`src/rtl/hazard_pkg.sv`:
```
// rtl/hazard_pkg.sv - shared constants, descriptor type and helpers for the hazard scoreboard
package hazard_pkg;

    localparam int STG_E = 1;
    localparam int STG_M = 2;
    localparam int STG_R = 3;
    localparam int STG_W = 4;

    localparam int FWD_NONE = 0;

    // Descriptor field widths; the scoreboard's RAW/TW parameters must equal these.
    localparam int DESC_RAW = 5;
    localparam int DESC_TW  = 3;

    typedef struct packed {
        logic                valid;
        logic                md_start;
        logic [DESC_RAW-1:0] dst;
        logic [DESC_TW-1:0]  rem;
        logic [DESC_RAW-1:0] rs;
        logic [DESC_RAW-1:0] rt;
    } hz_desc_t;

    function automatic logic [DESC_TW-1:0] sat_dec(input logic [DESC_TW-1:0] v);
        return (v == '0) ? '0 : v - DESC_TW'(1);
    endfunction

endpackage

```
`src/rtl/hazard_scoreboard_if.sv`:
```
// rtl/hazard_scoreboard_if.sv - D-stage hazard query and stall/forward response bundle
interface hazard_scoreboard_if #(
    parameter int RAW  = 5,
    parameter int TW   = 3,
    parameter int SELW = 3
) ();
    logic [RAW-1:0]  rs_d;
    logic [RAW-1:0]  rt_d;
    logic [TW-1:0]   tuse_rs_d;
    logic [TW-1:0]   tuse_rt_d;
    logic            use_rs_d;
    logic            use_rt_d;
    logic [RAW-1:0]  dst_d;
    logic [TW-1:0]   tnew_d;
    logic            md_d;
    logic            md_start_d;
    logic            md_div_d;
    logic            freeze;
    logic            flush_all;

    logic            stall;
    logic            flush_e;
    logic            md_busy;
    logic [SELW-1:0] fwd_rs_d;
    logic [SELW-1:0] fwd_rt_d;
    logic [SELW-1:0] fwd_rs_e;
    logic [SELW-1:0] fwd_rt_e;
    logic [SELW-1:0] fwd_rt_m;

    modport master (
        output rs_d, rt_d, tuse_rs_d, tuse_rt_d, use_rs_d, use_rt_d, dst_d, tnew_d,
               md_d, md_start_d, md_div_d, freeze, flush_all,
        input  stall, flush_e, md_busy, fwd_rs_d, fwd_rt_d, fwd_rs_e, fwd_rt_e, fwd_rt_m
    );

    modport slave (
        input  rs_d, rt_d, tuse_rs_d, tuse_rt_d, use_rs_d, use_rt_d, dst_d, tnew_d,
               md_d, md_start_d, md_div_d, freeze, flush_all,
        output stall, flush_e, md_busy, fwd_rs_d, fwd_rt_d, fwd_rs_e, fwd_rt_e, fwd_rt_m
    );
endinterface

```
`src/rtl/hazard_md_timer.sv`:
```
// rtl/hazard_md_timer.sv - mult/div busy countdown loaded with the operation latency
module hazard_md_timer #(
    parameter int MULT_LAT = 5,
    parameter int DIV_LAT  = 10
) (
    input  logic clk,
    input  logic reset_n,
    input  logic start,
    input  logic is_div,
    output logic busy
);
    localparam int MAX_LAT = (DIV_LAT > MULT_LAT) ? DIV_LAT : MULT_LAT;
    localparam int CW      = $clog2(MAX_LAT + 1);

    logic [CW-1:0] r_cnt;

    always_ff @(posedge clk) begin
        if (!reset_n) begin
            r_cnt <= '0;
        end else if (start) begin
            r_cnt <= is_div ? CW'(DIV_LAT) : CW'(MULT_LAT);
        end else if (r_cnt != '0) begin
            r_cnt <= r_cnt - CW'(1);
        end
    end

    assign busy = (r_cnt != '0);

endmodule

```
`src/rtl/hazard_scoreboard.sv`:
```
// rtl/hazard_scoreboard.sv - in-flight write tracker deciding D stall, E bubble and forward selects
module hazard_scoreboard
    import hazard_pkg::*;
#(
    parameter int NSTAGE   = STG_W,
    parameter int RAW      = DESC_RAW,
    parameter int TW       = DESC_TW,
    parameter int SELW     = 3,
    parameter int MULT_LAT = 5,
    parameter int DIV_LAT  = 10
) (
    input  logic                 clk,
    input  logic                 reset_n,
    hazard_scoreboard_if.slave   hz
);
    if (RAW != DESC_RAW || TW != DESC_TW || (1 << SELW) <= NSTAGE) begin : g_param_check
        $error("hazard_scoreboard: RAW/TW must match hazard_pkg and 2^SELW must exceed NSTAGE");
    end

    typedef hz_desc_t desc_arr_t [1:NSTAGE];

    desc_arr_t       r_desc;
    desc_arr_t       w_next;
    logic [SELW-1:0] w_k_rs_d, w_k_rt_d, w_k_rs_e, w_k_rt_e, w_k_rt_m;
    logic [TW-1:0]   w_rem_rs_d, w_rem_rt_d, w_rem_rs_e, w_rem_rt_e, w_rem_rt_m;
    logic            w_stall_rs, w_stall_rt, w_stall_md, w_stall;
    logic            w_md_busy, w_md_start;

    // Youngest matching producer at stage >= lo wins; k=0 means no producer in flight.
    function automatic void nearest(input desc_arr_t d, input logic [RAW-1:0] s, input int lo,
                                    output logic [SELW-1:0] k, output logic [TW-1:0] rem);
        k   = SELW'(FWD_NONE);
        rem = '0;
        for (int i = NSTAGE; i >= lo; i--) begin
            if (d[i].valid && d[i].dst != '0 && d[i].dst == s) begin
                k   = SELW'(i);
                rem = d[i].rem;
            end
        end
    endfunction

    always_comb begin
        nearest(r_desc, hz.rs_d,           STG_E, w_k_rs_d, w_rem_rs_d);
        nearest(r_desc, hz.rt_d,           STG_E, w_k_rt_d, w_rem_rt_d);
        nearest(r_desc, r_desc[STG_E].rs,  STG_M, w_k_rs_e, w_rem_rs_e);
        nearest(r_desc, r_desc[STG_E].rt,  STG_M, w_k_rt_e, w_rem_rt_e);
        nearest(r_desc, r_desc[STG_M].rt,  STG_R, w_k_rt_m, w_rem_rt_m);
    end

    assign w_stall_rs = hz.use_rs_d && (w_k_rs_d != '0) && (w_rem_rs_d > hz.tuse_rs_d);
    assign w_stall_rt = hz.use_rt_d && (w_k_rt_d != '0) && (w_rem_rt_d > hz.tuse_rt_d);
    assign w_stall_md = hz.md_d && (w_md_busy || (r_desc[STG_E].valid && r_desc[STG_E].md_start));
    assign w_stall    = w_stall_rs || w_stall_rt || w_stall_md;

    assign hz.stall    = w_stall;
    assign hz.flush_e  = w_stall && !hz.freeze;
    assign hz.md_busy  = w_md_busy;

    // A producer is only forwardable once its remaining Tnew has reached zero.
    assign hz.fwd_rs_d = (w_rem_rs_d == '0) ? w_k_rs_d : SELW'(FWD_NONE);
    assign hz.fwd_rt_d = (w_rem_rt_d == '0) ? w_k_rt_d : SELW'(FWD_NONE);
    assign hz.fwd_rs_e = (w_rem_rs_e == '0) ? w_k_rs_e : SELW'(FWD_NONE);
    assign hz.fwd_rt_e = (w_rem_rt_e == '0) ? w_k_rt_e : SELW'(FWD_NONE);
    assign hz.fwd_rt_m = (w_rem_rt_m == '0) ? w_k_rt_m : SELW'(FWD_NONE);

    always_comb begin
        w_next[1] = '0;
        if (!w_stall) begin
            w_next[1].valid    = 1'b1;
            w_next[1].md_start = hz.md_start_d;
            w_next[1].dst      = hz.dst_d;
            w_next[1].rem      = sat_dec(hz.tnew_d);
            w_next[1].rs       = hz.rs_d;
            w_next[1].rt       = hz.rt_d;
        end
        for (int k = 2; k <= NSTAGE; k++) begin
            w_next[k]     = r_desc[k-1];
            w_next[k].rem = sat_dec(r_desc[k-1].rem);
        end
    end

    always_ff @(posedge clk) begin
        if (!reset_n || hz.flush_all) begin
            r_desc <= '{default: '0};
        end else if (!hz.freeze) begin
            r_desc <= w_next;
        end
    end

    assign w_md_start = hz.md_start_d && !w_stall && !hz.freeze;

    hazard_md_timer #(
        .MULT_LAT (MULT_LAT),
        .DIV_LAT  (DIV_LAT)
    ) u_md_timer (
        .clk     (clk),
        .reset_n (reset_n),
        .start   (w_md_start),
        .is_div  (hz.md_div_d),
        .busy    (w_md_busy)
    );

endmodule

```
`src/flat_wrapper.sv`:
```
// flat-port wrapper written by rule: the top's interface ports become plain ports
module hazard_scoreboard_flat import hazard_pkg::*;
#(
    parameter int NSTAGE   = STG_W,
    parameter int RAW      = DESC_RAW,
    parameter int TW       = DESC_TW,
    parameter int SELW     = 3,
    parameter int MULT_LAT = 5,
    parameter int DIV_LAT  = 10
)
  (clk, reset_n, hz_rs_d, hz_rt_d, hz_tuse_rs_d, hz_tuse_rt_d, hz_use_rs_d, hz_use_rt_d, hz_dst_d, hz_tnew_d, hz_md_d, hz_md_start_d, hz_md_div_d, hz_freeze, hz_flush_all, hz_stall, hz_flush_e, hz_md_busy, hz_fwd_rs_d, hz_fwd_rt_d, hz_fwd_rs_e, hz_fwd_rt_e, hz_fwd_rt_m);
  hazard_scoreboard_if #(.RAW(RAW), .TW(TW), .SELW(SELW)) hz_i ();
  input  logic clk;
  input  logic reset_n;
  input wire logic [$bits(hz_i.rs_d)-1:0] hz_rs_d;
  input wire logic [$bits(hz_i.rt_d)-1:0] hz_rt_d;
  input wire logic [$bits(hz_i.tuse_rs_d)-1:0] hz_tuse_rs_d;
  input wire logic [$bits(hz_i.tuse_rt_d)-1:0] hz_tuse_rt_d;
  input wire logic [$bits(hz_i.use_rs_d)-1:0] hz_use_rs_d;
  input wire logic [$bits(hz_i.use_rt_d)-1:0] hz_use_rt_d;
  input wire logic [$bits(hz_i.dst_d)-1:0] hz_dst_d;
  input wire logic [$bits(hz_i.tnew_d)-1:0] hz_tnew_d;
  input wire logic [$bits(hz_i.md_d)-1:0] hz_md_d;
  input wire logic [$bits(hz_i.md_start_d)-1:0] hz_md_start_d;
  input wire logic [$bits(hz_i.md_div_d)-1:0] hz_md_div_d;
  input wire logic [$bits(hz_i.freeze)-1:0] hz_freeze;
  input wire logic [$bits(hz_i.flush_all)-1:0] hz_flush_all;
  output wire logic [$bits(hz_i.stall)-1:0] hz_stall;
  output wire logic [$bits(hz_i.flush_e)-1:0] hz_flush_e;
  output wire logic [$bits(hz_i.md_busy)-1:0] hz_md_busy;
  output wire logic [$bits(hz_i.fwd_rs_d)-1:0] hz_fwd_rs_d;
  output wire logic [$bits(hz_i.fwd_rt_d)-1:0] hz_fwd_rt_d;
  output wire logic [$bits(hz_i.fwd_rs_e)-1:0] hz_fwd_rs_e;
  output wire logic [$bits(hz_i.fwd_rt_e)-1:0] hz_fwd_rt_e;
  output wire logic [$bits(hz_i.fwd_rt_m)-1:0] hz_fwd_rt_m;
  assign hz_i.rs_d = hz_rs_d;
  assign hz_i.rt_d = hz_rt_d;
  assign hz_i.tuse_rs_d = hz_tuse_rs_d;
  assign hz_i.tuse_rt_d = hz_tuse_rt_d;
  assign hz_i.use_rs_d = hz_use_rs_d;
  assign hz_i.use_rt_d = hz_use_rt_d;
  assign hz_i.dst_d = hz_dst_d;
  assign hz_i.tnew_d = hz_tnew_d;
  assign hz_i.md_d = hz_md_d;
  assign hz_i.md_start_d = hz_md_start_d;
  assign hz_i.md_div_d = hz_md_div_d;
  assign hz_i.freeze = hz_freeze;
  assign hz_i.flush_all = hz_flush_all;
  assign hz_stall = hz_i.stall;
  assign hz_flush_e = hz_i.flush_e;
  assign hz_md_busy = hz_i.md_busy;
  assign hz_fwd_rs_d = hz_i.fwd_rs_d;
  assign hz_fwd_rt_d = hz_i.fwd_rt_d;
  assign hz_fwd_rs_e = hz_i.fwd_rs_e;
  assign hz_fwd_rt_e = hz_i.fwd_rt_e;
  assign hz_fwd_rt_m = hz_i.fwd_rt_m;
  hazard_scoreboard #(.NSTAGE(NSTAGE), .RAW(RAW), .TW(TW), .SELW(SELW), .MULT_LAT(MULT_LAT), .DIV_LAT(DIV_LAT)) u_core (.clk(clk), .reset_n(reset_n), .hz(hz_i));
endmodule
```
`config.mk`:
```
export PLATFORM = ihp-sg13g2
export DESIGN_NAME = hazard_scoreboard_flat
export DESIGN_NICKNAME = d
export VERILOG_FILES = /design/src/rtl/hazard_pkg.sv /design/src/rtl/hazard_scoreboard_if.sv /design/src/rtl/hazard_md_timer.sv /design/src/rtl/hazard_scoreboard.sv /design/src/flat_wrapper.sv
export SDC_FILE = /design/constraint.sdc
export NUM_CORES = 1
export LEC_CHECK = 0
export BUFFER_PORTS_ARGS = -buffer_cell sg13g2_buf_2
export CAP_MARGIN = 30
export CORE_MARGIN = 18
export CORE_UTILIZATION = 30
export CTS_CLUSTER_SIZE = 6
export DETAILED_ROUTE_END_ITERATION = 10
export PLACE_DENSITY = 0.49
export SYNTH_ARGS = -nofsm -noshare
export SYNTH_HDL_FRONTEND = slang
export SYNTH_SLANG_ARGS = --single-unit
```
`constraint.sdc`:
```
create_clock -name clk -period 2.5 [get_ports clk]
set_input_delay 0.125 -clock clk [delete_from_list [all_inputs] [get_ports clk]]
set_output_delay 0.125 -clock clk [all_outputs]
set_load 0.02 [all_outputs]
```
== Yosys cells after proc, flatten, opt, wreduce, memory -nomap -nowiden ==
Cells that the tools add are included.

* Register bits: 56
* Input bits: 33
* Word-level logic and storage cells: 138

* Eq/ne operators: 16
* Multiplexer cells: 45
* Reductions and logical operators: 53
* $add $sub $neg: 5
* Order comparisons: 2

{| class="wikitable"
|+ Operator list
! operator !! number
|-
| 3-bit 2-to-1 mux || 41
|-
| 5-bit == test || 16
|-
| 1-bit logical AND || 29
|-
| 3-bit logical NOT || 9
|-
| 20-bit 2-to-1 mux || 1
|-
| 5-bit nonzero test || 4
|-
| 4-bit 2-to-1 mux || 3
|-
| 3-bit by 1-bit subtractor with 3-bit output (second input constant) || 4
|-
| 3-bit greater-than comparator || 2
|-
| 3-bit nonzero test || 2
|-
| 1-bit logical OR || 4
|-
| 4-bit nonzero test || 1
|-
| 4-bit by 1-bit subtractor with 4-bit output (second input constant) || 1
|-
| 1-bit logical NOT || 3
|-
| 2-bit nonzero test || 1
|}

== Longest topological paths before layout ==
* Word-level depth: 16
* Mapped depth: 14
* Mapped depth without buffers: 9

== Modules after synthesis ==
A second synthesis with hierarchy kept.

* Cell total of the unflattened synthesis: 521
* Area, all modules: 7,919.7 um^2

{| class="wikitable"
|+ Modules (own cells, without submodules)
! module !! cells an instance !! area an instance (um^2) !! sequential area each (um^2) !! instances
|-
| hazard_scoreboard || 500 || 7,556.8 || 2,547.4 || 1
|-
| hazard_md_timer || 21 || 362.9 || 196.0 || 1
|}

== Worst setup path after synthesis ==
OpenSTA, ideal clock, no wires.

* Kind: reg2out
* Start: register u_core.r_desc[54] in the netlist's numbering
* End: output port hz_flush_e
* Slack: 0.631 ns
* Cell stages (with the launch flop): 11
* Data arrival time: 1.744 ns
* Required time: 2.375 ns
* Path through: dfrbpq_1 > buf_16 > or2_1 > a221oi_1 > nand2_2 > a221oi_1 > a21o_2 > a221oi_1 > o21ai_1 > nand3_1 > and2_1

* Word-level cells in the longest chain between the ends: 11
* Elaborated cells on any way between the ends: 25

{| class="wikitable"
|+ Ends and longest elaborated chain
! element !! RTL line !! text
|-
| start: declaration || hazard_scoreboard.sv:22 || <nowiki>desc_arr_t r_desc;</nowiki>
|-
| start signal: assignment || hazard_scoreboard.sv:86 || <nowiki>r_desc <= w_next;</nowiki>
|-
| parallel branches: the longest is 8 deep, another holds 3-bit greater-than comparator || n/a ||
|-
| 1-bit logical OR * (2 in series) || hazard_scoreboard.sv:53 || <nowiki>assign w_stall = w_stall_rs || w_stall_rt || w_stall_md;</nowiki>
|-
| via hz_stall || flat_wrapper.sv:28 || <nowiki>output wire logic [$bits(hz_i.stall)-1:0] hz_stall;</nowiki>
|-
| 1-bit logical AND * || hazard_scoreboard.sv:56 || <nowiki>assign hz.flush_e = w_stall && !hz.freeze;</nowiki>
|-
| end: declaration || flat_wrapper.sv:29 || <nowiki>output wire logic [$bits(hz_i.flush_e)-1:0] hz_flush_e;</nowiki>
|}

Mark *: on every way through the listed nets, which the timed path passes.

== Worst setup path after layout ==
* Start: register u_core.r_desc[57] in the netlist's numbering
* End: output port hz_flush_e

* Word-level cells in the longest chain between the ends: 11
* Elaborated cells on any way between the ends: 25

{| class="wikitable"
|+ Ends and longest elaborated chain
! element !! RTL line
|-
| parallel branches: the longest is 8 deep, another holds 3-bit greater-than comparator || n/a
|-
| 1-bit logical OR * (2 in series) || hazard_scoreboard.sv:53
|-
| 1-bit logical AND * || hazard_scoreboard.sv:56
|}

Every way passes the cells marked *.

==> impl_metrics.ini <==
[status]
outcome = finished, final reports clean

[place]
dp_slack_ps = 148
hpwlAfterDp_um = 14200
io_buffers = 50
place_congestion = 0.486

[setup_path]
path_buf_inv = 1
cp.required_ps = 2380
r2r_cells = 10
crit_end = hz_flush_e
crit_start = u_core.r_desc[57]$_SDFFE_PP0N_
cp_top_family = compound AO/OA/AOI/OAI gates
regToRegStartpoint = u_core.r_desc[57]$_SDFFE_PP0N_
crit_arrival_ps = 2200
crit_slowest_cell = a221oi_1
worstSetupPathType = register to output port
cp.depth = 10
cp_common_cell = a221oi_1
ff2ff_setup_slack_ps = 210
worstReg2RegEnd = u_core.r_desc[60]$_SDFFE_PP0N_
end_kind = output port
crit_fanout = 7
startpoint_type = register
crit_chain = nor4_2, a221oi_1, nand2_2, a221oi_1, a21o_2, a221oi_1, o21ai_1, nand3_1, and2_1, buf_2
cp_slowest_stage_delay_ps = 310

[route]
viasPerCell = 6.00
first_pass_iters = 4
drtIter0Drc = 181
wirelength_metal2_um = 9500
drt-total-wl_um = 17600
wl_per_cell_um = 28.2
drc = 0
ant_nets = 0
num_vias = 3747
metal4_length_um = 521
wl_metal3_um = 7560

[global_route]
grt_max_degree = 9
first_global_vias = 3810
grt_pass1_wl_um = 27000
grt_use_total = 0.0614
antenna_found_initial = 0
grt_overflow_total = 0

[clock_tree]
clkTransAtPathRegs_ps = 30
clk_latency_ps = 180
cts.sinks = 56
hold_buffers = 0
htreeDepth = 3
cts_root_buf = buf_8
cts_buffer_depth = 2
cts_made_buffers = 9
cts_tree = built

[synthesis]
synth_comb_area_leader = simple AND/OR/NAND/NOR gates
syn-instance-count = 533
synth_compound_area_frac = 0.144
synth_mux_area_frac = 0.0140
syn_area_um2 = 7760
synth-main-ff-cell = dfrbpq_1
synth_seq_cells = 56
synth_cell_types = 35
synth.yosys.seq_area_share = 0.353
syn_area_per_cell_um2 = 14.6
synthXorXnorAreaFrac = 0.144
synth-simple-area-share = 0.247
synth-warning-count = 1

[sta]
period_share = 0.929
hold_viol = 0
finClkSkew_ps = 4.57
setup_viol = 0
fin_crit_ps = 2320
setup_ws_ps = 176
tightest_slew_ps = 432
drv_fanout = 0
slew_headroom = 0.828
timing.setup.tns_ps = 0
slew_violations = 0
rsz0062_at_grt = false
fmax_ghz = 0.430

[min_path]
min_path_type = input pin to register

[flow_run]
maxCapViolations = 0

[finish]
final_core_util = 0.331
drive_above_1_share = 0.112
fin_nets = 659
final_common_cell = nand2_1
fillers = 1724
final_cell_mix = nand2_1 (67), dfrbpq_1 (56), tiehi (56)
n_antenna_cell = 0
area_delta_synth_final_pct = 8.70

[pwr]
leakage_nw = 1080
irDropWorstVdd_mv = 2.57
power_mw = 2.07
power_density_nw_per_um2 = 245

[floorplanning]
io_pins = 51
row_count = 42
dieArea_um2 = 38700
core_area_um2 = 25500
tap_cells = 0
initial_core_util = 0.305
die_w_um = 197
die_height_um = 197
## worst min path at each step
| stage | from | endpoint | slack (ps) | cells past startpoint |
|---|---|---|---|---|
| 2_1_floorplan | hz_dst_d[1] | u_core.r_desc[74]$_SDFFE_PP0N_ | 250 | 1 |
| 6_report | hz_dst_d[3] | u_core.r_desc[76]$_SDFFE_PP0N_ | 130 | 2 |
| 4_1_cts | hz_dst_d[3] | u_core.r_desc[76]$_SDFFE_PP0N_ | 110 | 2 |
| 3_5_place_dp | hz_dst_d[3] | u_core.r_desc[76]$_SDFFE_PP0N_ | 320 | 2 |
| 5_1_grt | hz_dst_d[3] | u_core.r_desc[76]$_SDFFE_PP0N_ | 110 | 2 |
| 3_3_place_gp | u_core.r_desc[78]$_SDFFE_PP0N_ | u_core.r_desc[78]$_SDFFE_PP0N_ | 290 | 2 |
## worst reg2reg max path: stages, from the launching register on
cell	delay [ps]
dfrbpq_1	280
nor4_2	110
a221oi_1	310
nand2_2	160
a221oi_1	270
a21o_2	190
a221oi_1	80
o21ai_1	230
and3_2	270
buf_2	150
a21o_1	130
## routing by layer
layer   part of all wire  up-vias  global-route usage
Metal1                 -     1961                   -
Metal2              0.54     1707               0.154
Metal3              0.43       77              0.0968
Metal4             0.030        2             0.00126
Metal5           0.00023        -                   0
## registers in the layout, summed over array words and instances, names as in the netlist
register                 flops
u_core.u_md_timer.r_cnt      4
u_core.r_desc               52
## logic make-up (layout without fill, tap and decap cells)
kind of cell / after synthesis / after routing
mux: 6 / 6
other cells: 1 / 56
buf+inv: 77 / 113
flops: 56 / 56
simple gates: 211 / 211
compound gates: 105 / 105
xor+xnor: 77 / 77
## final cells by class
cell class | instances | area [um^2] | area share
sequential | 56 | 2740 | 0.325
tie | 56 | 406 | 0.0482
multi-input combinational | 399 | 4270 | 0.506
clock buffer | 9 | 212 | 0.0252
inverter | 25 | 136 | 0.0161
timing repair buffer | 79 | 666 | 0.0789
## cell usage after synthesis (all sizes together), types with 8 or more instances
cell	n	area, um^2
a21oi	49	445
nand2	69	508
nand4	8	87.1
o21ai	14	127
nor4	20	261
xnor2	31	450
and2	23	209
inv	25	136
and3	13	165
nor3	17	154
a221oi	12	174
nor2	25	181
a21o	23	294
dfrbpq	56	2740
nand3	11	99.8
buf	52	613
xor2	46	668
## power breakdown
part / internal [mW] / switching [mW] / total [mW]
clock: 0.266 / 0.228 / 0.495
combinational: 0.119 / 0.153 / 0.273
sequential: 1.27 / 0.0288 / 1.30
total: 1.66 / 0.410 / 2.07
## metrics by stage
step                      instances  hold slack (ps)  area (um^2)
after global routing            624              112         8440
after floorplan                 588              249         8160
after CTS                       623              113         8420
final                           624              130         8440
after detailed placement        614              316         8200
after global placement          614              294         8200
## what timing repair did
item	CTS	global route
resized for setup	0	3
setup endpoints to repair	0	8
setup buffers	0	1
No activity file was read; power rests on OpenSTA's default activity.
